**config.mk**
```make
export PLATFORM = asap7
export DESIGN_NAME = sprite_fetch_unit
export DESIGN_NICKNAME = d
export VERILOG_FILES = /design/src/rtl/sprite_pkg.sv /design/src/rtl/sprite_resp_fifo.sv /design/src/rtl/sprite_fetch_unit.sv
export SDC_FILE = /design/constraint.sdc
export NUM_CORES = 1
export LEC_CHECK = 0
export BUFFER_PORTS_ARGS = -buffer_cell BUFx2_ASAP7_75t_R
export CAP_MARGIN = 20
export CORE_MARGIN = 1
export CORE_UTILIZATION = 30
export CORNER = TC
export CTS_BUF_LIST = BUFx8_ASAP7_75t_R
export DETAILED_ROUTE_END_ITERATION = 8
export GPL_TIMING_DRIVEN = 0
export PLACE_DENSITY = 0.59
export SLEW_MARGIN = 25
export SYNTH_ARGS = -nofsm -noshare
export SYNTH_HDL_FRONTEND = slang
export SYNTH_SLANG_ARGS = --single-unit
```
**constraint.sdc**
```tcl
# times in ps, capacitances in fF
create_clock -name clock -period 560 [get_ports clock]
set_input_delay 84 -clock clock [delete_from_list [all_inputs] [get_ports clock]]
set_output_delay 84 -clock clock [all_outputs]
set_load 5 [all_outputs]
```
**src/rtl/sprite_pkg.sv**
```systemverilog
// Shared types and constants for the sprite fetch path: colour type,
// sprite geometry, transparent colour key and the read-pipeline tag.
package sprite_pkg;

  localparam int DATA_W       = 9;
  localparam int SPRITE_SIZE  = 20;
  localparam int SPRITE_WORDS = SPRITE_SIZE * SPRITE_SIZE;

  typedef logic [DATA_W-1:0] color_t;

  localparam color_t TRANSP_COLOR = 9'h1FF;

  typedef struct packed {
    logic valid;
    logic oob;
  } tag_t;

endpackage

```
**src/rtl/sprite_resp_fifo.sv**
```systemverilog
// Synchronous response FIFO; the head is forced to zero while empty and
// the occupancy count feeds the read-credit check in the fetch unit.
module sprite_resp_fifo #(
  parameter int DEPTH = 4,
  parameter int WIDTH = 11
) (
  input  logic                     clock,
  input  logic                     reset_n,
  input  logic                     push,
  input  logic [WIDTH-1:0]         push_data,
  input  logic                     pop,
  output logic [WIDTH-1:0]         head,
  output logic                     valid,
  output logic [$clog2(DEPTH):0]   count
);

  localparam int PTR_W = $clog2(DEPTH);
  localparam int CNT_W = PTR_W + 1;

  logic [WIDTH-1:0] mem [DEPTH];
  logic [PTR_W-1:0] wr_ptr;
  logic [PTR_W-1:0] rd_ptr;
  logic             do_push;
  logic             do_pop;

  assign valid   = (count != '0);
  assign do_pop  = pop && valid;
  // A push into a full FIFO is legal only when the head leaves in the same cycle.
  assign do_push = push && ((count != CNT_W'(DEPTH)) || do_pop);
  assign head    = valid ? mem[rd_ptr] : '0;

  always_ff @(posedge clock or negedge reset_n) begin
    if (!reset_n) begin
      wr_ptr <= '0;
      rd_ptr <= '0;
      count  <= '0;
    end else begin
      if (do_push) wr_ptr <= wr_ptr + 1'b1;
      if (do_pop)  rd_ptr <= rd_ptr + 1'b1;
      count <= count + CNT_W'(do_push) - CNT_W'(do_pop);
    end
  end

  always_ff @(posedge clock) begin
    if (do_push) mem[wr_ptr] <= push_data;
  end

endmodule

```
**src/rtl/sprite_fetch_unit.sv**
```systemverilog
// Sprite memory master: arbitrates processor writes against pixel reads and
// returns colours in request order. Optional mirroring: SPRITE_FETCH_HFLIP_EN.
module sprite_fetch_unit
  import sprite_pkg::*;
#(
  parameter int                    ADDR_W       = 14,
  parameter int                    DATA_W       = sprite_pkg::DATA_W,
  parameter int                    SPRITE_SIZE  = sprite_pkg::SPRITE_SIZE,
  parameter int                    OFFSET_W     = 6,
  parameter int                    COORD_W      = 5,
  parameter int                    RD_LATENCY   = 1,
  parameter int                    FIFO_DEPTH   = 4,
  parameter logic [DATA_W-1:0]     TRANSP_COLOR = sprite_pkg::TRANSP_COLOR
) (
  input  logic                clock,
  input  logic                reset_n,
  input  logic                req_valid,
  output logic                req_ready,
  input  logic [OFFSET_W-1:0] req_offset,
  input  logic [COORD_W-1:0]  req_x,
  input  logic [COORD_W-1:0]  req_y,
`ifdef SPRITE_FETCH_HFLIP_EN
  input  logic                req_hflip,
`endif
  input  logic                wr_valid,
  output logic                wr_ready,
  input  logic [ADDR_W-1:0]   wr_address,
  input  logic [DATA_W-1:0]   wr_data,
  output logic [ADDR_W-1:0]   mem_address,
  output logic [DATA_W-1:0]   mem_data,
  output logic                mem_wren,
  input  logic [DATA_W-1:0]   mem_q,
  output logic                pix_valid,
  input  logic                pix_ready,
  output logic [DATA_W-1:0]   pix_data,
  output logic                pix_transparent,
  output logic                pix_oob
);

  localparam int STAGES  = RD_LATENCY + 1;
  localparam int CNT_W   = $clog2(FIFO_DEPTH) + 1;
  localparam int ENTRY_W = DATA_W + 2;

  logic [31:0]        eff_x;
  logic [31:0]        addr_full;
  logic               rd_oob;
  tag_t               tag_sr [STAGES];
  int unsigned        inflight;
  int unsigned        credits;
  logic [CNT_W-1:0]   fifo_count;
  logic               rd_elig;
  logic               grant_wr;
  logic               grant_rd;
  logic               prio_wr;
  tag_t               cap;
  logic               cap_transp;
  logic [ENTRY_W-1:0] push_data;
  logic [ENTRY_W-1:0] head;

  always_comb begin
    eff_x = 32'(req_x);
`ifdef SPRITE_FETCH_HFLIP_EN
    if (req_hflip) eff_x = 32'(SPRITE_SIZE - 1) - 32'(req_x);
`endif
    addr_full = 32'(req_offset) * 32'(SPRITE_SIZE * SPRITE_SIZE)
              + 32'(req_y) * 32'(SPRITE_SIZE) + eff_x;
    // Range test uses the unmirrored x so a flipped request cannot wrap into range.
    rd_oob = (32'(req_x) >= 32'(SPRITE_SIZE)) || (32'(req_y) >= 32'(SPRITE_SIZE))
          || (addr_full >= (32'd1 << ADDR_W));
  end

  always_comb begin
    inflight = 0;
    for (int unsigned i = 0; i < STAGES; i++) begin
      inflight = inflight + 32'(tag_sr[i].valid);
    end
    credits  = inflight + 32'(fifo_count);
    rd_elig  = req_valid && (credits < 32'(FIFO_DEPTH));
    grant_wr = wr_valid && (!rd_elig || prio_wr);
    grant_rd = rd_elig && (!wr_valid || !prio_wr);
  end

  assign wr_ready  = reset_n && grant_wr;
  assign req_ready = reset_n && grant_rd;

  always_ff @(posedge clock or negedge reset_n) begin
    if (!reset_n) begin
      mem_address <= '0;
      mem_data    <= '0;
      mem_wren    <= 1'b0;
      prio_wr     <= 1'b0;
      for (int unsigned i = 0; i < STAGES; i++) tag_sr[i] <= '0;
    end else begin
      mem_wren  <= grant_wr;
      tag_sr[0] <= '{valid: grant_rd, oob: grant_rd && rd_oob};
      for (int unsigned i = 1; i < STAGES; i++) tag_sr[i] <= tag_sr[i-1];
      if (grant_wr) begin
        mem_address <= wr_address;
        mem_data    <= wr_data;
        prio_wr     <= 1'b0;
      end else if (grant_rd) begin
        prio_wr <= 1'b1;
        if (!rd_oob) mem_address <= addr_full[ADDR_W-1:0];
      end
    end
  end

  assign cap        = tag_sr[STAGES-1];
  assign cap_transp = cap.oob || (mem_q == TRANSP_COLOR);
  assign push_data  = {cap.oob, cap_transp, cap.oob ? {DATA_W{1'b0}} : mem_q};

  sprite_resp_fifo #(
    .DEPTH (FIFO_DEPTH),
    .WIDTH (ENTRY_W)
  ) u_resp_fifo (
    .clock     (clock),
    .reset_n   (reset_n),
    .push      (cap.valid),
    .push_data (push_data),
    .pop       (pix_ready),
    .head      (head),
    .valid     (pix_valid),
    .count     (fifo_count)
  );

  assign pix_oob         = head[ENTRY_W-1];
  assign pix_transparent = head[ENTRY_W-2];
  assign pix_data        = head[DATA_W-1:0];

endmodule

```
**asap7_excerpts/config.mk**
```make
# From asap7/config.mk (excerpt)
# A value set with ?= is a default, which the design's own settings replace.
export DONT_USE_CELLS          = *x1p*_ASAP7* *xp*_ASAP7*
export DONT_USE_CELLS          += SDF* ICG*
export IO_PLACER_H             ?= M4
export IO_PLACER_V             ?= M5
export MIN_ROUTING_LAYER       ?= M2
export MIN_CLK_ROUTING_LAYER   ?= M4
export MAX_ROUTING_LAYER       ?= M7
```
**asap7_excerpts/tech.lef**
```lef
# From asap7/lef/asap7_tech_1x_201209.lef (excerpt)
LAYER M1
  TYPE ROUTING ;
  DIRECTION VERTICAL ;
  PITCH 0.036 ;
  WIDTH 0.018 ;
END M1
LAYER M2
  TYPE ROUTING ;
  DIRECTION HORIZONTAL ;
  WIDTH 0.018 ;
  PITCH 0.045 0.036 ;
END M2
LAYER M3
  TYPE ROUTING ;
  DIRECTION VERTICAL ;
  PITCH 0.036 ;
  WIDTH 0.018 ;
END M3
LAYER M4
  TYPE ROUTING ;
  DIRECTION HORIZONTAL ;
  PITCH 0.048 ;
  WIDTH 0.024 ;
END M4
LAYER M5
  TYPE ROUTING ;
  DIRECTION VERTICAL ;
  PITCH 0.048 ;
  WIDTH 0.024 ;
END M5
LAYER M6
  TYPE ROUTING ;
  DIRECTION HORIZONTAL ;
  PITCH 0.064 ;
  WIDTH 0.032 ;
END M6
LAYER M7
  TYPE ROUTING ;
  DIRECTION VERTICAL ;
  PITCH 0.064 ;
  WIDTH 0.032 ;
  TYPE ROUTING ;
  DIRECTION VERTICAL ;
END M7
# From asap7/lef/asap7sc7p5t_28_R_1x_220121a.lef (excerpt)
SITE asap7sc7p5t
  CLASS CORE ;
  SIZE 0.054 BY 0.270 ;
END asap7sc7p5t
```
**asap7_excerpts/setRC.tcl**
```tcl
# From asap7/setRC.tcl (excerpt)
# kohm/um and fF/um, for estimates until the routed wires are extracted.
set_layer_rc -layer M2 -resistance 4.62311E-02 -capacitance 1.84542E-01
set_layer_rc -layer M3 -resistance 3.63251E-02 -capacitance 1.53955E-01
set_layer_rc -layer M4 -resistance 2.03083E-02 -capacitance 1.89434E-01
set_layer_rc -layer M5 -resistance 1.93005E-02 -capacitance 1.71593E-01
set_layer_rc -layer M6 -resistance 1.18619E-02 -capacitance 1.76146E-01
set_layer_rc -layer M7 -resistance 1.25311E-02 -capacitance 1.47030E-01
set_wire_rc -signal -resistance 3.23151E-02 -capacitance 1.73323E-01
set_wire_rc -clock -resistance 5.13971E-02 -capacitance 1.44549E-01
```
**asap7_excerpts/cells.lib**
```liberty
/* Excerpt of the cell library that the flow read, with its values unchanged. It holds, for a
   selection of cell families, the type with the most instances after synthesis of run 1. Some cells
   of the worst setup path after layout of run 1 are included. Some of that path's arcs have their
   delay table, with only the index points near the path's slews and loads. Of an arc's conditions,
   only those that set its delay on the path are kept. The other tables are samples, cut to their
   first index points. Units and nominal conditions, the same in each file, are given once. Other
   cells, attributes and tables are omitted. */
/* asap7/lib/NLDM/asap7sc7p5t_AO_RVT_TT_nldm_211120.lib.gz */
library (asap7sc7p5t_AO_RVT_TT_nldm_211120) {
  delay_model : table_lookup;
  capacitive_load_unit (1,ff);
  leakage_power_unit : "1pW";
  time_unit : "1ps";
  voltage_unit : "1V";
  nom_temperature : 25;
  nom_voltage : 0.7;
  operating_conditions (PVT_0P7V_25C) {
    process : 1;
    temperature : 25;
    voltage : 0.7;
  }
  lu_table_template (delay_template_7x7_x1) {
    variable_1 : input_net_transition;
    variable_2 : total_output_net_capacitance;
  }
  power_lut_template (power_template_7x7_x1) {
    variable_1 : input_transition_time;
    variable_2 : total_output_net_capacitance;
  }
  cell (AO21x1_ASAP7_75t_R) {
    area : 0.08748;
    leakage_power () {
      value : 121.333;
    }
    pin (Y) {
      direction : output;
      function : "(A1 * A2) + (B)";
      timing () {
        related_pin : "B";
        timing_sense : positive_unate;
        timing_type : combinational;
        when : "(!A1 * A2)";
        cell_fall (delay_template_7x7_x1) {
          index_1 ("40, 80");
          index_2 ("1.44, 2.88");
          values ( \
            "32.0751, 37.433", \
            "38.4277, 43.9538" \
          );
        }
      }
      internal_power () {
        related_pin : "B";
        when : "(!A1 * !A2)";
        rise_power (power_template_7x7_x1) {
          index_1 ("5, 10");
          index_2 ("0.72, 1.44");
          values ( \
            "0.101072, 0.105126", \
            "0.096912, 0.100737" \
          );
        }
      }
    }
    pin (A1) {
      direction : input;
      capacitance : 0.556025;
      rise_capacitance : 0.556025;
      fall_capacitance : 0.547479;
    }
    pin (A2) {
      direction : input;
      capacitance : 0.57002;
      rise_capacitance : 0.57002;
      fall_capacitance : 0.56961;
    }
    pin (B) {
      direction : input;
      capacitance : 0.570737;
      rise_capacitance : 0.56451;
      fall_capacitance : 0.570737;
    }
  }
}
/* asap7/lib/NLDM/asap7sc7p5t_INVBUF_RVT_TT_nldm_220122.lib.gz */
library (asap7sc7p5t_INVBUF_RVT_TT_nldm_211120) {
  lu_table_template (delay_template_7x7_x1) {
    variable_1 : input_net_transition;
    variable_2 : total_output_net_capacitance;
  }
  cell (BUFx2_ASAP7_75t_R) {
    area : 0.0729;
    pin (Y) {
      direction : output;
      function : "A";
      timing () {
        related_pin : "A";
        timing_sense : positive_unate;
        timing_type : combinational;
        cell_rise (delay_template_7x7_x1) {
          index_1 ("10, 20, 40");
          index_2 ("5.76, 11.52");
          values ( \
            "28.3809, 39.8884", \
            "31.5351, 43.0399", \
            "37.1229, 48.6769" \
          );
        }
      }
    }
    pin (A) {
      direction : input;
      capacitance : 0.534279;
      rise_capacitance : 0.534279;
      fall_capacitance : 0.53423;
    }
  }
  cell (INVx1_ASAP7_75t_R) {
    area : 0.04374;
    leakage_power () {
      value : 51.1588;
    }
    pin (Y) {
      direction : output;
      function : "!A";
    }
    pin (A) {
      direction : input;
      capacitance : 0.619928;
      rise_capacitance : 0.619928;
      fall_capacitance : 0.619647;
    }
  }
}
/* asap7/lib/NLDM/asap7sc7p5t_OA_RVT_TT_nldm_211120.lib.gz */
library (asap7sc7p5t_OA_RVT_TT_nldm_211120) {
  lu_table_template (delay_template_7x7_x1) {
    variable_1 : input_net_transition;
    variable_2 : total_output_net_capacitance;
  }
  cell (OA21x2_ASAP7_75t_R) {
    area : 0.10206;
    pin (Y) {
      direction : output;
      function : "(A1 * B) + (A2 * B)";
      timing () {
        related_pin : "B";
        timing_sense : positive_unate;
        timing_type : combinational;
        when : "(A1 * !A2)";
        cell_rise (delay_template_7x7_x1) {
          index_1 ("5, 10");
          index_2 ("1.44, 2.88");
          values ( \
            "21.7928, 25.4705", \
            "22.9436, 26.6196" \
          );
        }
      }
    }
    pin (A1) {
      direction : input;
      capacitance : 0.554684;
      rise_capacitance : 0.547145;
      fall_capacitance : 0.554684;
    }
    pin (A2) {
      direction : input;
      capacitance : 0.584891;
      rise_capacitance : 0.583924;
      fall_capacitance : 0.584891;
    }
    pin (B) {
      direction : input;
      capacitance : 0.572654;
      rise_capacitance : 0.572654;
      fall_capacitance : 0.565111;
    }
  }
}
/* asap7/lib/NLDM/asap7sc7p5t_SEQ_RVT_TT_nldm_220123.lib */
library (asap7sc7p5t_SEQ_RVT_TT_nldm_220123) {
  power_lut_template (passive_power_template_7x1) {
    variable_1 : input_transition_time;
  }
  cell (DFFHQNx1_ASAP7_75t_R) {
    area : 0.2916;
    leakage_power () {
      value : 229.737;
    }
    pin (QN) {
      direction : output;
      function : "IQN";
    }
    pin (CLK) {
      direction : input;
      capacitance : 0.474736;
      rise_capacitance : 0.474467;
      fall_capacitance : 0.474736;
      internal_power () {
        when : "(!D * !QN)";
        fall_power (passive_power_template_7x1) {
          index_1 ("5, 10, 20");
          values ( \
            "0.573837, 0.570405, 0.564506" \
          );
        }
      }
    }
    pin (D) {
      direction : input;
      capacitance : 0.558822;
      rise_capacitance : 0.558822;
      fall_capacitance : 0.555706;
    }
    ff (IQN,IQNN) {
      clocked_on : "CLK";
      next_state : "!D";
    }
  }
}
/* asap7/lib/NLDM/asap7sc7p5t_SIMPLE_RVT_TT_nldm_211120.lib.gz */
library (asap7sc7p5t_SIMPLE_RVT_TT_nldm_211120) {
  lu_table_template (delay_template_7x7_x1) {
    variable_1 : input_net_transition;
    variable_2 : total_output_net_capacitance;
  }
  cell (AND2x2_ASAP7_75t_R) {
    area : 0.08748;
    leakage_power () {
      value : 149.786;
    }
    pin (Y) {
      direction : output;
      function : "(A * B)";
    }
    pin (A) {
      direction : input;
      capacitance : 0.483326;
      rise_capacitance : 0.483326;
      fall_capacitance : 0.470103;
    }
    pin (B) {
      direction : input;
      capacitance : 0.526322;
      rise_capacitance : 0.526025;
      fall_capacitance : 0.526322;
    }
  }
  cell (FAx1_ASAP7_75t_R) {
    area : 0.20412;
    pin (CON) {
      direction : output;
      function : "(!A * !B) + (!A * !CI) + (!B * !CI)";
      timing () {
        related_pin : "CI";
        timing_sense : negative_unate;
        timing_type : combinational;
        when : "(!A * B)";
        cell_rise (delay_template_7x7_x1) {
          index_1 ("10, 20, 40");
          index_2 ("1.44, 2.88, 5.76");
          values ( \
            "25.8776, 37.3081, 60.1437", \
            "28.9828, 40.3977, 63.193", \
            "35.5839, 47.0042, 69.6555" \
          );
        }
      }
    }
    pin (SN) {
      direction : output;
      function : "(A * B * !CI) + (A * !B * CI) + (!A * B * CI) + (!A * !B * !CI)";
    }
    pin (A) {
      direction : input;
      capacitance : 1.82696;
      rise_capacitance : 1.82329;
      fall_capacitance : 1.82696;
    }
    pin (B) {
      direction : input;
      capacitance : 1.99671;
      rise_capacitance : 1.99586;
      fall_capacitance : 1.99671;
    }
    pin (CI) {
      direction : input;
      capacitance : 1.49446;
      rise_capacitance : 1.4923;
      fall_capacitance : 1.49446;
    }
  }
}
```
After elaboration in Yosys (flattened, before gate mapping)
Memories as Yosys holds them, arrays and structs flattened.
Index checks and enable logic that the tools add are counted.

operators by class
  add/sub/neg operators = 8
  $mul = 2
  divide/modulo/power cells = 0
  $lt $le $gt $ge = 4
  eq/ne operators = 3
  shifts and indexed selects = 0
  multiplexer cells = 9
  bitwise operators = 0
  reductions and logical operators = 20

operators with widths
  cell                  count
  $mux 14               3
  $add 16x5->17         1
  $ge 17x15->1 const B  1
  $add 15x10->16        1
  $mul 6x5->11 const B  1
  $mux 11               1
  $ge 5x5->1 const B    2
  $eq 9x9->1 const B    1
  $mux 9                1
  $logic_and 1x1->1     8
  $mul 5x3->8 const B   1
  $logic_or 1x1->1      6
  $add 2x1->2 const B   2
  $add 2x3->4           1
  $lt 4x3->1 const B    1
  $mux 1                4
  $add 3x1->3           1
  $logic_not 1->1       3
  $ne 3x3->1 const B    1
  $reduce_bool 3->1     1
  $sub 3x1->3           1
  $add 1x1->2           1
  $ne 2x1->1 const B    1
  $reduce_and 2->1      1
  $reduce_bool 2->1     1

storage, ports and cells
  register bits = 36
  latch bits = 0
  memory bits (writable) = 44
  bits in read-only memories = 0
  memories = 1

memories
  name             depth  bits a word  read ports  clocked after Yosys merged registers in  wr ports  RTL line                RTL
  u_resp_fifo.mem  4      11           1           0                                        1         sprite_resp_fifo.sv:20  logic [WIDTH-1:0] mem [DEPTH];

Depth between registers and ports, before layout
Gate-level depths: netlist of run 1.

  depth after elaboration = 9
  mapped depth = 15

By module
From an unflattened synthesis of run 1, not the netlist that was laid out.

second synthesis, totals
  cell total of the unflattened synthesis = 619
  area, all modules = 80.117 um2

modules (own cells, without submodules)
  module             times used  cells an instance  area each (um2)
  sprite_fetch_unit  1           349                43.696
  sprite_resp_fifo   1           270                36.421

Least setup slack after synthesis of run 1
No wires, ideal clock.

  kind = input to register
  start point = input port req_y[1]
  end point = register mem_address[12]
  library setup time = 8.5 ps
  arrival = 588.0 ps
  data required time = 551.5 ps
  setup slack = -36.5 ps
  stages on the path = 14
  cells stage by stage = BUFx2 > XOR2x2 > AND3x1 > INVx1 > FAx1 > XOR2x2 > FAx1 > AO21x1 > AO211x2 > OA31x2 > OA31x2 > OR5x1 > OA211x2 > AO22x2

between the ends
  word-level cells in the longest chain between the ends = 7
  elaborated cells on any way between the ends = 12
  those cells by class = 2 x add/sub; 1 x mul; 2 x order compare; 1 x eq/ne; 3 x mux; 3 x reduce/logical

ends and longest elaborated chain
  element                            RTL line                  RTL
  start: declaration                 sprite_fetch_unit.sv:21   input logic [COORD_W-1:0] req_y,
  $mul 5x3->8                        sprite_fetch_unit.sv:66   + 32'(req_y) * 32'(SPRITE_SIZE) + eff_x;
  $add 15x10->16                     sprite_fetch_unit.sv:66
  $add 16x5->17                      sprite_fetch_unit.sv:66
  $ge 17x15->1                       sprite_fetch_unit.sv:69   || (addr_full >= (32'd1 << ADDR_W));
  $logic_or 1x1->1                   sprite_fetch_unit.sv:69
  $ne 2x1->1 (no source line)        -
  $reduce_and 2->1 (no source line)  -
  end signal: assignment             sprite_fetch_unit.sv:98   mem_address <= wr_address;
  end signal: assignment             sprite_fetch_unit.sv:103  if (!rd_oob) mem_address <= addr_full[ADDR_W-1:0];
  end: declaration                   sprite_fetch_unit.sv:29   output logic [ADDR_W-1:0] mem_address,

Several ways; a longest one is shown, not always the timed one. The select of a mux whose other input is x is not followed.
A chain may end at the register's enable or synchronous reset.

Worst setup path after layout of run 1
  start point = input port req_y[2]
  end point = register mem_address[6]

The elaborated chain is that of the path after synthesis.

The excerpt's cells in the synthesized netlist of run 1
cells by type
  cell type                      count  area (um2)
  INVx1                          75     3.280
  AO21x1                         68     5.949
  AND2x2                         46     4.024
  DFFHQNx1                       44     12.830
  OA21x2                         37     3.776
  BUFx2                          34     2.479
  FAx1                           6      1.225
  types not in the excerpt (30)  290    42.894
  total                          600    76.458

Worst setup path after layout of run 1, arc by arc
Extracted parasitics: loads include the wires, and delays are computed at the effective capacitance, not at the whole load.

start of the path
  kind = input to register
  input arrival = 84.0 ps

arcs
  cell type  pins       transitions   input wire delay (ps)  input transition (ps)  fanout  output load (fF)  cell delay (ps)
  BUFx2      A to Y     fall to fall  0.0                    0.1                    8       7.04              27.1
  XOR2x2     A to Y     fall to fall  0.3                    29.2                   1       1.61              34.2
  FAx1       CI to CON  fall to rise  0.2                    12.7                   1       1.92              30.5
  FAx1       CON to SN  rise to fall  0.0                    52.3                   1       0.67              19.6
  INVx1      A to Y     fall to rise  0.0                    25.3                   2       1.56              17.2
  NAND2x1    A to Y     rise to fall  0.0                    20.2                   2       2.17              15.4
  FAx1       CI to CON  fall to rise  0.1                    18.0                   6       5.03              56.5
  FAx1       A to CON   rise to fall  0.9                    107.3                  4       3.07              49.8
  AO21x1     B to Y     fall to fall  0.5                    63.2                   2       1.94              37.6
  AOI211x1   A2 to Y    fall to rise  0.2                    19.3                   1       1.12              18.7
  AO31x2     B to Y     rise to rise  0.1                    36.9                   1       1.29              32.8
  AO31x2     A1 to Y    rise to rise  0.1                    13.3                   2       2.26              24.9
  AO31x2     A1 to Y    rise to rise  0.3                    17.1                   7       5.44              32.8
  BUFx2      A to Y     rise to rise  0.5                    31.3                   10      8.35              39.4
  OR2x2      A to Y     rise to rise  0.7                    42.4                   1       0.71              28.6
  OA21x2     B to Y     rise to rise  0.1                    8.9                    1       0.60              20.5

at the end point
  arrival = 573.5 ps
  data required time = 596.4 ps
  setup slack = 22.9 ps

==> run_results.csv, run 1 <==
group,metric,value,unit
final_layout,final_cell_mix,"BUFx2 (115), INVx1 (75), AO21x1 (68)",
synth,yosysWarnings,1,
grt,grt_first_pass_wirelength,2.52,mm
clocking,insertion_delay,54,ps
final_layout,multi_input_area,43.9,sq um
die,floorplan.initialDensity,30.6,%
synth,avgSynthCellArea,0.127,sq um
sta,hold_violations,0,
sta,postLayoutSetupSlackWorst,22.9,ps
grt,grt_use_total,6.10,%
final_layout,final_common_cell,"BUFx2",
job,drv_cap,0,
clocking,htree_levels,3,
worst_setup_path,cp.required,596,ps
routing,first_iter_violations,109,
sta,setup-violations-final,0,
clocking,numCtsBuffers,9,
sta,finalCriticalPeriod,537,ps
die,io_pins,91,
sta,grt_setup_unrepaired,"false",
synth,synth.top_cell.area_share,17.8,%
worst_setup_path,critPathTopFamily,"compound AO/OA/AOI/OAI gates",
routing,drc,0,
clocking,clk_pin_slew,16,ps
die,die_h,18.0,microns
grt,grt_pass1_vias,5122,
clocking,hold_buffers,0,
grt,grt_max_degree,39,
final_layout,antenna_cells,0,
worst_setup_path,rrSetupSlack,194,ps
place,gp_congestion,0.544,
final_layout,seqCellArea,26.5,sq um
run_status,status,"completed",
worst_setup_path,cp-start-kind,"input port",
clocking,cts.sinks,80,
grt,grt_overflow,0,
worst_setup_path,crit_chain,"BUFx2 -> XOR2x2 -> FAx1 -> INVx1 -> NAND2x1 -> FAx1 -> FAx1 -> AO21x1 -> AOI211x1 -> AO31x2 -> AO31x2 -> AO31x2 -> BUFx2 -> OR2x2 -> OA21x2",
synth,synthTopCellsByArea,"DFFASRHQNx1 (18%), DFFHQNx1 (17%), AO21x1 (7.8%)",
clocking,cts-root-buf,"BUFx8",
worst_setup_path,slowest_delay,56,ps
clocking,cts_resized,0,
worst_setup_path,worst_path_max_delay_cell,"FAx1",
sta,tightest_slew,168,ps
die,die_area,323,sq um
power,pwr_density_cell,12100,nW/um^2
synth,yosys_register_bits,80,
routing,dr.pass1.iters,3,
final_layout,final_area,90.6,sq um
routing,vias_per_cell,6.40,
die,rows,58,
routing,ant_nets,0,
synth,synthDistinctLibCells,37,
synth,synth_ff_type,"DFFHQNx1",
min_path,hp-class,"flop to flop",
power,vdd_drop_max,5.69,mV
place,post-dp-hpwl,1.20,mm
synth,synth_area_leader_cell,"DFFASRHQNx1",
power,fin_total_pwr,1.10,mW
routing,routed_wirelength,1.62,mm
sta,finClkSkew,3.03,ps
clocking,clockBufferDepth,2,
final_layout,area_growth,18.6,%
worst_setup_path,path_buf_inv,3,
sta,fmax,1.86,GHz
synth,seq_area_frac_synth,34.6,%
place,pre_cts_ws,-73.9,ps
sta,max-slew-margin-rel,47.4,%
synth,synthesis.area,76.5,sq um
final_layout,drive_gt1_share,43.6,%
worst_setup_path,worst_ep_arrival_time,574,ps
synth,async_flop_share,45.0,%
sta,finalCritPeriodShare,95.9,%
die,core_area,249,sq um
final_layout,fillers,1255,
clocking,cts_tree,"built",
final_layout,nNetsFinal,792,
routing,drt-wirelength-per-cell,1.89,microns
sta,final_max_slew_viol_count,0,
place,port_buffers,83,
final_layout,finalNonFillerCells,854,
worst_setup_path,crit_type,"input port to flop",
place,dp_cells,834,
die,die_w,18.0,microns
place,placed_area,87.8,sq um
worst_setup_path,endpoint_kind,"flop",
worst_setup_path,cp_max_fo,10,
final_layout,fin_util,36.3,%
power,p_leak,65.5,nW
routing,vias,5463,
synth,synthCells,600,
metrics by stage:
| step | setup TNS [ps] | hold WS [ps] |
|---|---|---|
| after global routing | 0 | 46.1 |
| after global placement | -978 | 47.0 |
| after CTS | 0 | 46.4 |
| after floorplan | -247 | 46.6 |
| final | 0 | 46.3 |
| after detailed placement | -994 | 47.0 |
sequential cells by signal (all words and copies together) (netlist names):
register and count:
mem_address 14, u_resp_fifo.mem 44, tag_sr 2, prio_wr 1
cap 2, u_resp_fifo.wr_ptr 2, u_resp_fifo.count 3, mem_data 9
mem_wren 1, u_resp_fifo.rd_ptr 2
worst reg2reg max path, stage by stage, from the launching register on:
cell and delay [ps]:
DFFASRHQNx1 69, MAJx2 30, OA211x2 35, OAI21x1 32, INVx1 25, AO32x1 32
AO31x2 37, BUFx2 40, OR2x2 29, OA21x2 21
routing by layer:
metal | share of wire, % | wire (microns) | track usage (%) | vias to the layer above
M7 | 0 | 0 | 0 | -
M6 | 0 | 0 | 0 | 0
M5 | 5.4 | 88 | 2.58 | 0
M4 | 5.7 | 92 | 0.958 | 88
M3 | 49 | 797 | 12.6 | 253
M2 | 39 | 637 | 13.5 | 2923
M1 | - | - | - | 2199
timing repair:
item | in CTS | in global routing
setup endpoints to repair | 13 | 11
setup buffers | 2 | 2
pin swaps | 1 | 1
power breakdown:
group / internal, mW / leakage, nW / total, mW / switching, mW
Combinational: 0.301 / 46.1 / 0.620 / 0.319
Clock: 0.0661 / 3.00 / 0.132 / 0.0660
Sequential: 0.302 / 16.4 / 0.348 / 0.0461
logic make-up after synthesis:
group	after synthesis	share of synthesized area [%]
and+or+nand+nor	189	22.3
buffers and inverters	111	7.91
xor gates and xnor gates	40	8.41
other	1	0.0572
DFF	80	34.6
adders and majority gates	11	2.46
AOI/OAI and AO/OA	168	24.2
final timing paths:
check	start	end	cells after the start
max reg2reg	u_resp_fifo.count[0]	mem_address[6]	9
max	req_y[2]	mem_address[6]	15
min in group asynchronous	reset_n	mem_address[2]	1
min	tag_sr[2]	cap[0]	1
max in group asynchronous	reset_n	u_resp_fifo.rd_ptr[0]	1
min reg2reg	tag_sr[2]	cap[0]	1
Yosys cell counts, types with 3 or more instances:
| master | number |
|---|---|
| NOR3x1 | 3 |
| AO32x1 | 4 |
| AOI21x1 | 3 |
| NOR2x1 | 30 |
| INVx1 | 75 |
| OA211x2 | 26 |
| BUFx2 | 34 |
| AND4x1 | 4 |
| MAJx2 | 5 |
| OR2x2 | 18 |
| AND3x1 | 24 |
| NAND2x1 | 44 |
| AO31x2 | 3 |
| XOR2x2 | 9 |
| FAx1 | 6 |
| AO21x1 | 68 |
| AOI211x1 | 6 |
| XNOR2x2 | 30 |
| OA21x2 | 37 |
| OA22x2 | 3 |
| OR3x1 | 14 |
| OAI21x1 | 7 |
| DFFASRHQNx1 | 36 |
| AND2x2 | 46 |
| OA31x2 | 4 |
| DFFHQNx1 | 44 |
area by class of cell:
cell class,instances,share of cell area (%)
multi-input cells,408,48.4
flip-flops and latches,80,29.2
repair buffers,87,7.06
well taps,116,3.73
inverters,75,3.62
plain buffers,36,3.47
clock buffers,10,1.93
tie cells,36,1.74
clock inverters,6,0.820
Note: power is estimated with default switching activity, not from simulation.
==> run 2: changes to the inputs <==
- CORE_UTILIZATION: 30 -> 54
- PLACE_DENSITY: 0.59 -> 0.89
- SKIP_LAST_GASP: unset -> 1
==> run_results.csv, run 2 (synthesis results as in run 1) <==
group,metric,value,unit
grt,grt_overflow,0,
final_layout,final_area,89.3,sq um
final_layout,largest_reg_flops,44,
final_layout,area_growth,16.7,%
sta,final_max_slew_viol_count,0,
final_layout,fin_util,65.0,%
power,pwr_density_cell,12200,nW/um^2
final_layout,final_common_cell,"BUFx2",
final_layout,nNetsFinal,792,
place,gp_congestion,0.573,
sta,finalCritPeriodShare,96.6,%
worst_setup_path,cp-start-kind,"input port",
clocking,cts.sinks,80,
place,placed_area,86.9,sq um
sta,finClkSkew,2.75,ps
final_layout,final_cell_mix,"BUFx2 (115), INVx1 (77), AO21x1 (68)",
clocking,clockBufferDepth,2,
sta,fmax,1.85,GHz
grt,grt_use_total,9.50,%
worst_setup_path,path_buf_inv,2,
die,floorplan.initialDensity,55.7,%
worst_setup_path,cp_max_fo,10,
power,p_leak,65.0,nW
worst_setup_path,worst_path_max_delay_cell,"FAx1",
final_layout,biggestRegsByFlops,"u_resp_fifo.mem x44, mem_address x14, mem_data x9",
worst_setup_path,endpoint_kind,"flop",
min_path,hp-class,"flop to flop",
sta,finalCriticalPeriod,541,ps
die,die_w,13.9,microns
worst_setup_path,crit_type,"input port to flop",
sta,postLayoutSetupSlackWorst,18.8,ps
final_layout,antenna_cells,0,
die,die_h,13.9,microns
sta,grt_setup_unrepaired,"false",
die,io_pins,91,
routing,drt-wirelength-per-cell,1.80,microns
routing,vias_per_cell,6.78,
clocking,insertion_delay,53,ps
run_status,status,"completed",
die,die_area,193,sq um
routing,routed_wirelength,1.48,mm
power,vdd_drop_max,4.99,mV
worst_setup_path,critPathTopFamily,"compound AO/OA/AOI/OAI gates",
routing,dr.pass1.iters,4,
grt,grt_max_degree,39,
die,rows,43,
routing,ant_nets,0,
routing,first_iter_violations,113,
sta,max-slew-margin-rel,48.5,%
sta,hold_violations,0,
sta,tightest_slew,165,ps
clocking,clk_pin_slew,16,ps
worst_setup_path,slowest_delay,56,ps
final_layout,top_register,"u_resp_fifo.mem",
grt,grt_first_pass_wirelength,2.40,mm
job,drv_cap,0,
worst_setup_path,crit_chain,"BUFx2 -> XOR2x2 -> FAx1 -> INVx1 -> NAND2x1 -> FAx1 -> FAx1 -> AO21x1 -> AO211x2 -> OA31x2 -> OA31x2 -> OR5x1 -> AND2x2 -> OA21x2",
worst_setup_path,cpMostUsedCell,"FAx1",
place,port_buffers,83,
grt,grt_pass1_vias,5278,
clocking,htree_levels,3,
die,core_area,137,sq um
sta,setup-violations-final,0,
clocking,cts_tree,"built",
worst_setup_path,worst_ep_arrival_time,587,ps
final_layout,drive_gt1_share,43.4,%
place,pre_cts_ws,-65.4,ps
place,post-dp-hpwl,1.15,mm
routing,drc,0,
worst_setup_path,cp.required,606,ps
clocking,cts-root-buf,"BUFx8",
clocking,numCtsBuffers,9,
routing,vias,5587,
==> run 2: path summary, 6_finish.rpt <==
kind	startpoint	to	slack [ps]	cells after the start
min reg2reg	tag_sr[2]	cap[0]	47	1
max reg2reg	u_resp_fifo.count[0]	mem_address[6]	194	9
max in group asynchronous	reset_n	mem_address[13]	466	1
min in group asynchronous	reset_n	mem_address[5]	57	1
min	tag_sr[2]	cap[0]	47	1
max	req_y[2]	mem_address[6]	19	14
==> run 2: worst reg2reg max path: stages (launching register included) <==
cell and delay [ps]:
DFFASRHQNx1 70, MAJx2 31, OA211x2 34, OAI21x1 31
INVx1 25, AO32x1 31, AO31x2 36, BUFx2 39
OR2x2 29, OA21x2 21
==> run 2: stage by stage <==
| stage | cells | TNS (ps) | hold WS (ps) | power (mW) |
|---|---|---|---|---|
| floorplan | 635 | -247 | 46.6 | 0.860 |
| global placement | 804 | -748 | 47.0 | 0.958 |
| detailed placement | 804 | -843 | 47.0 | 0.969 |
| CTS | 822 | 0 | 47.6 | 1.08 |
| global route | 824 | 0 | 49.0 | 1.12 |
| finish | 824 | 0 | 47.3 | 1.09 |
==> run 2: area by class of cell <==
type                       instances  area [sq um]
clock buffer                       9          1.57
buffer                            36          3.15
sequential                        80          26.5
tie                               36          1.57
multi-input combinational        408          43.9
inverter                          75          3.28
clock inverter                     7         0.408
timing repair buffer              87          6.40
fill                             712          48.0
tap                               86          2.51
==> run 2: report_power, final <==
group | internal (mW) | leakage (nW) | switching, mW
combinational | 0.301 | 46.1 | 0.317
clock | 0.0579 | 2.51 | 0.0593
sequential | 0.302 | 16.4 | 0.0473
total | 0.661 | 65.0 | 0.424
==> run 2: timing repair <==
item / in CTS / in global routing
cloned: 0 / 0
gates resized for setup: 0 / 0
endpoints found under the setup margin: 11 / 11
setup buffers: 2 / 2
hold buffers: 0 / 0
pin swaps: 1 / 1
==> run 2: per-layer routing <==
metal	vias up	global-route usage [%]	wire length [microns]
M6	0	0	0
M4	85	1.46	104
M3	321	20.5	783
M2	2981	20.0	509
M7	-	0	0
M1	2200	-	-
M5	0	4.28	84
==> run 3: changes to the inputs <==
- SETUP_SLACK_MARGIN: unset -> 40.0
- SKIP_CTS_REPAIR_TIMING: unset -> 1
==> run_results.csv, run 3 (synthesis results as in run 1) <==
group,metric,value,unit
sta,final_max_slew_viol_count,0,
place,gp_congestion,0.571,
die,core_area,137,sq um
clocking,htree_levels,3,
die,die_area,193,sq um
worst_setup_path,cp.required,607,ps
sta,timing.setup.tns,0,ps
sta,finalCriticalPeriod,509,ps
sta,max-slew-margin-rel,46.8,%
routing,vias,5751,
final_layout,drive_gt1_share,43.8,%
final_layout,top_register,"u_resp_fifo.mem",
min_path,hp-class,"flop to flop",
die,die_w,13.9,microns
sta,hold_violations,0,
power,swShare,38.5,%
sta,fmax,1.97,GHz
die,floorplan.initialDensity,55.7,%
place,placed_area,87.0,sq um
worst_setup_path,worst_ep_arrival_time,556,ps
power,p_switching,424,uW
power,p_clk_share,11.6,%
clocking,cts_tree,"built",
grt,grt_overflow,0,
worst_setup_path,cp_max_fo,6,
final_layout,final_area,90.1,sq um
final_layout,area_growth,17.8,%
die,rows,43,
power,internal-power,677,uW
place,port_buffers,83,
sta,grt_setup_unrepaired,"false",
worst_setup_path,crit_type,"input port to flop",
place,pre_cts_ws,-66.0,ps
routing,drc,0,
grt,grt_pass1_vias,5370,
sta,tightest_slew,170,ps
clocking,clockBufferDepth,2,
grt,grt_first_pass_wirelength,2.41,mm
clocking,cts.sinks,80,
final_layout,biggestRegsByFlops,"u_resp_fifo.mem x44, mem_address x14, mem_data x9",
final_layout,final_cell_mix,"BUFx2 (112), INVx1 (76), AO21x1 (68)",
final_layout,largest_reg_flops,44,
clocking,clk_pin_slew,16,ps
clocking,insertion_delay,53,ps
clocking,cts-root-buf,"BUFx8",
job,drv_cap,0,
power,p_leak,66.4,nW
grt,grt_use_total,9.45,%
run_status,status,"completed",
worst_setup_path,endpoint_kind,"flop",
routing,vias_per_cell,6.95,
final_layout,final_common_cell,"BUFx2",
power,p_comb_share,56.7,%
power,vdd_drop_max,5.28,mV
routing,ant_nets,0,
die,io_pins,91,
grt,grt_max_degree,39,
power,pwr_density_cell,12200,nW/um^2
routing,first_iter_violations,69,
worst_setup_path,startpoint,"req_y[0]",
sta,finalCritPeriodShare,90.8,%
power,power_frac_seq,31.7,%
sta,postLayoutSetupSlackWorst,51.4,ps
worst_setup_path,cp-start-kind,"input port",
sta,setup-violations-final,0,
worst_setup_path,timing.rr.start,"u_resp_fifo.count[0]",
routing,routed_wirelength,1.49,mm
final_layout,fillers,699,
min_path,hp-start,"tag_sr[2]",
routing,dr.pass1.iters,4,
place,post-dp-hpwl,1.15,mm
die,die_h,13.9,microns
final_layout,nNetsFinal,797,
sta,finClkSkew,3.49,ps
final_layout,antenna_cells,0,
routing,drt-wirelength-per-cell,1.80,microns
clocking,numCtsBuffers,9,
run 3: cell count changes in the layout (fill, tap and decap cells not counted):
| cell | change |
|---|---|
| AND2x2 | -1 |
| AND2x4 | +1 |
| BUFx2 | -3 |
| BUFx3 | +6 |
| BUFx4f | +1 |
| BUFx6f | +1 |
| BUFx8 | +2 |
| INVx1 | -1 |
| INVx2 | -3 |
| INVx4 | +1 |
run 3: power groups by stage:
stage / sequential [mW] / clock [mW] / combinational, mW
after floorplan: 0.349 / 0 / 0.512
after global placement: 0.353 / 0 / 0.606
after detailed placement: 0.355 / 0 / 0.615
after CTS: 0.350 / 0.128 / 0.617
after global routing: 0.354 / 0.133 / 0.649
final: 0.349 / 0.127 / 0.624
run 3: per-stage QoR:
| stage | total power [mW] | hold slack (ps) | std cells | utilization [%] |
|---|---|---|---|---|
| 6_report | 1.10 | 43.9 | 828 | 65.6 |
| 5_1_grt | 1.14 | 44.9 | 828 | 65.6 |
| 4_1_cts | 1.09 | 44.9 | 819 | 65.0 |
| 3_5_place_dp | 0.970 | 47.4 | 804 | 63.4 |
| 3_3_place_gp | 0.959 | 47.0 | 804 | 63.4 |
| 2_1_floorplan | 0.861 | 46.6 | 635 | - |
run 3: final cells by class:
type                            instances  area [sq um]  share of cell area, %
Tap cell                               86          2.51                   2.78
Buffer                                 36          3.28                   3.64
Tie cell                               36          1.57                   1.75
Timing Repair Buffer                   92          6.84                   7.59
Inverter                               75          3.28                   3.64
Clock inverter                          4         0.277                  0.307
Clock buffer                           11          1.92                   2.14
Multi-Input combinational cell        408          43.9                   48.8
Sequential cell                        80          26.5                   29.4
run 3: layer usage:
metal	vias up	GRT usage [%]	wire (microns)
M6	0	0	0
M1	2209	-	-
M7	-	0	0
M2	3079	20.5	507
M4	85	1.93	144
M3	376	19.7	753
M5	2	3.98	86
run 3: path summary, 6_finish.rpt:
check,slack [ps],depth (start not counted),to
max,51,14,mem_address[12]
min,44,1,cap[0]
max reg2reg,211,9,mem_address[6]
min reg2reg,44,1,cap[0]
max in group asynchronous,465,1,tag_sr[2]
min in group asynchronous,52,1,mem_address[3]
run 3: worst max-delay path: stages:
cell and delay, ps:
BUFx2 24, XOR2x2 33, FAx1 51, INVx1 19, NAND2x1 18, FAx1 47, FAx1 45, AO21x1 37
AO211x2 25, OA31x2 30, OA31x2 26, OR5x1 50, OA211x2 41, AO22x2 27
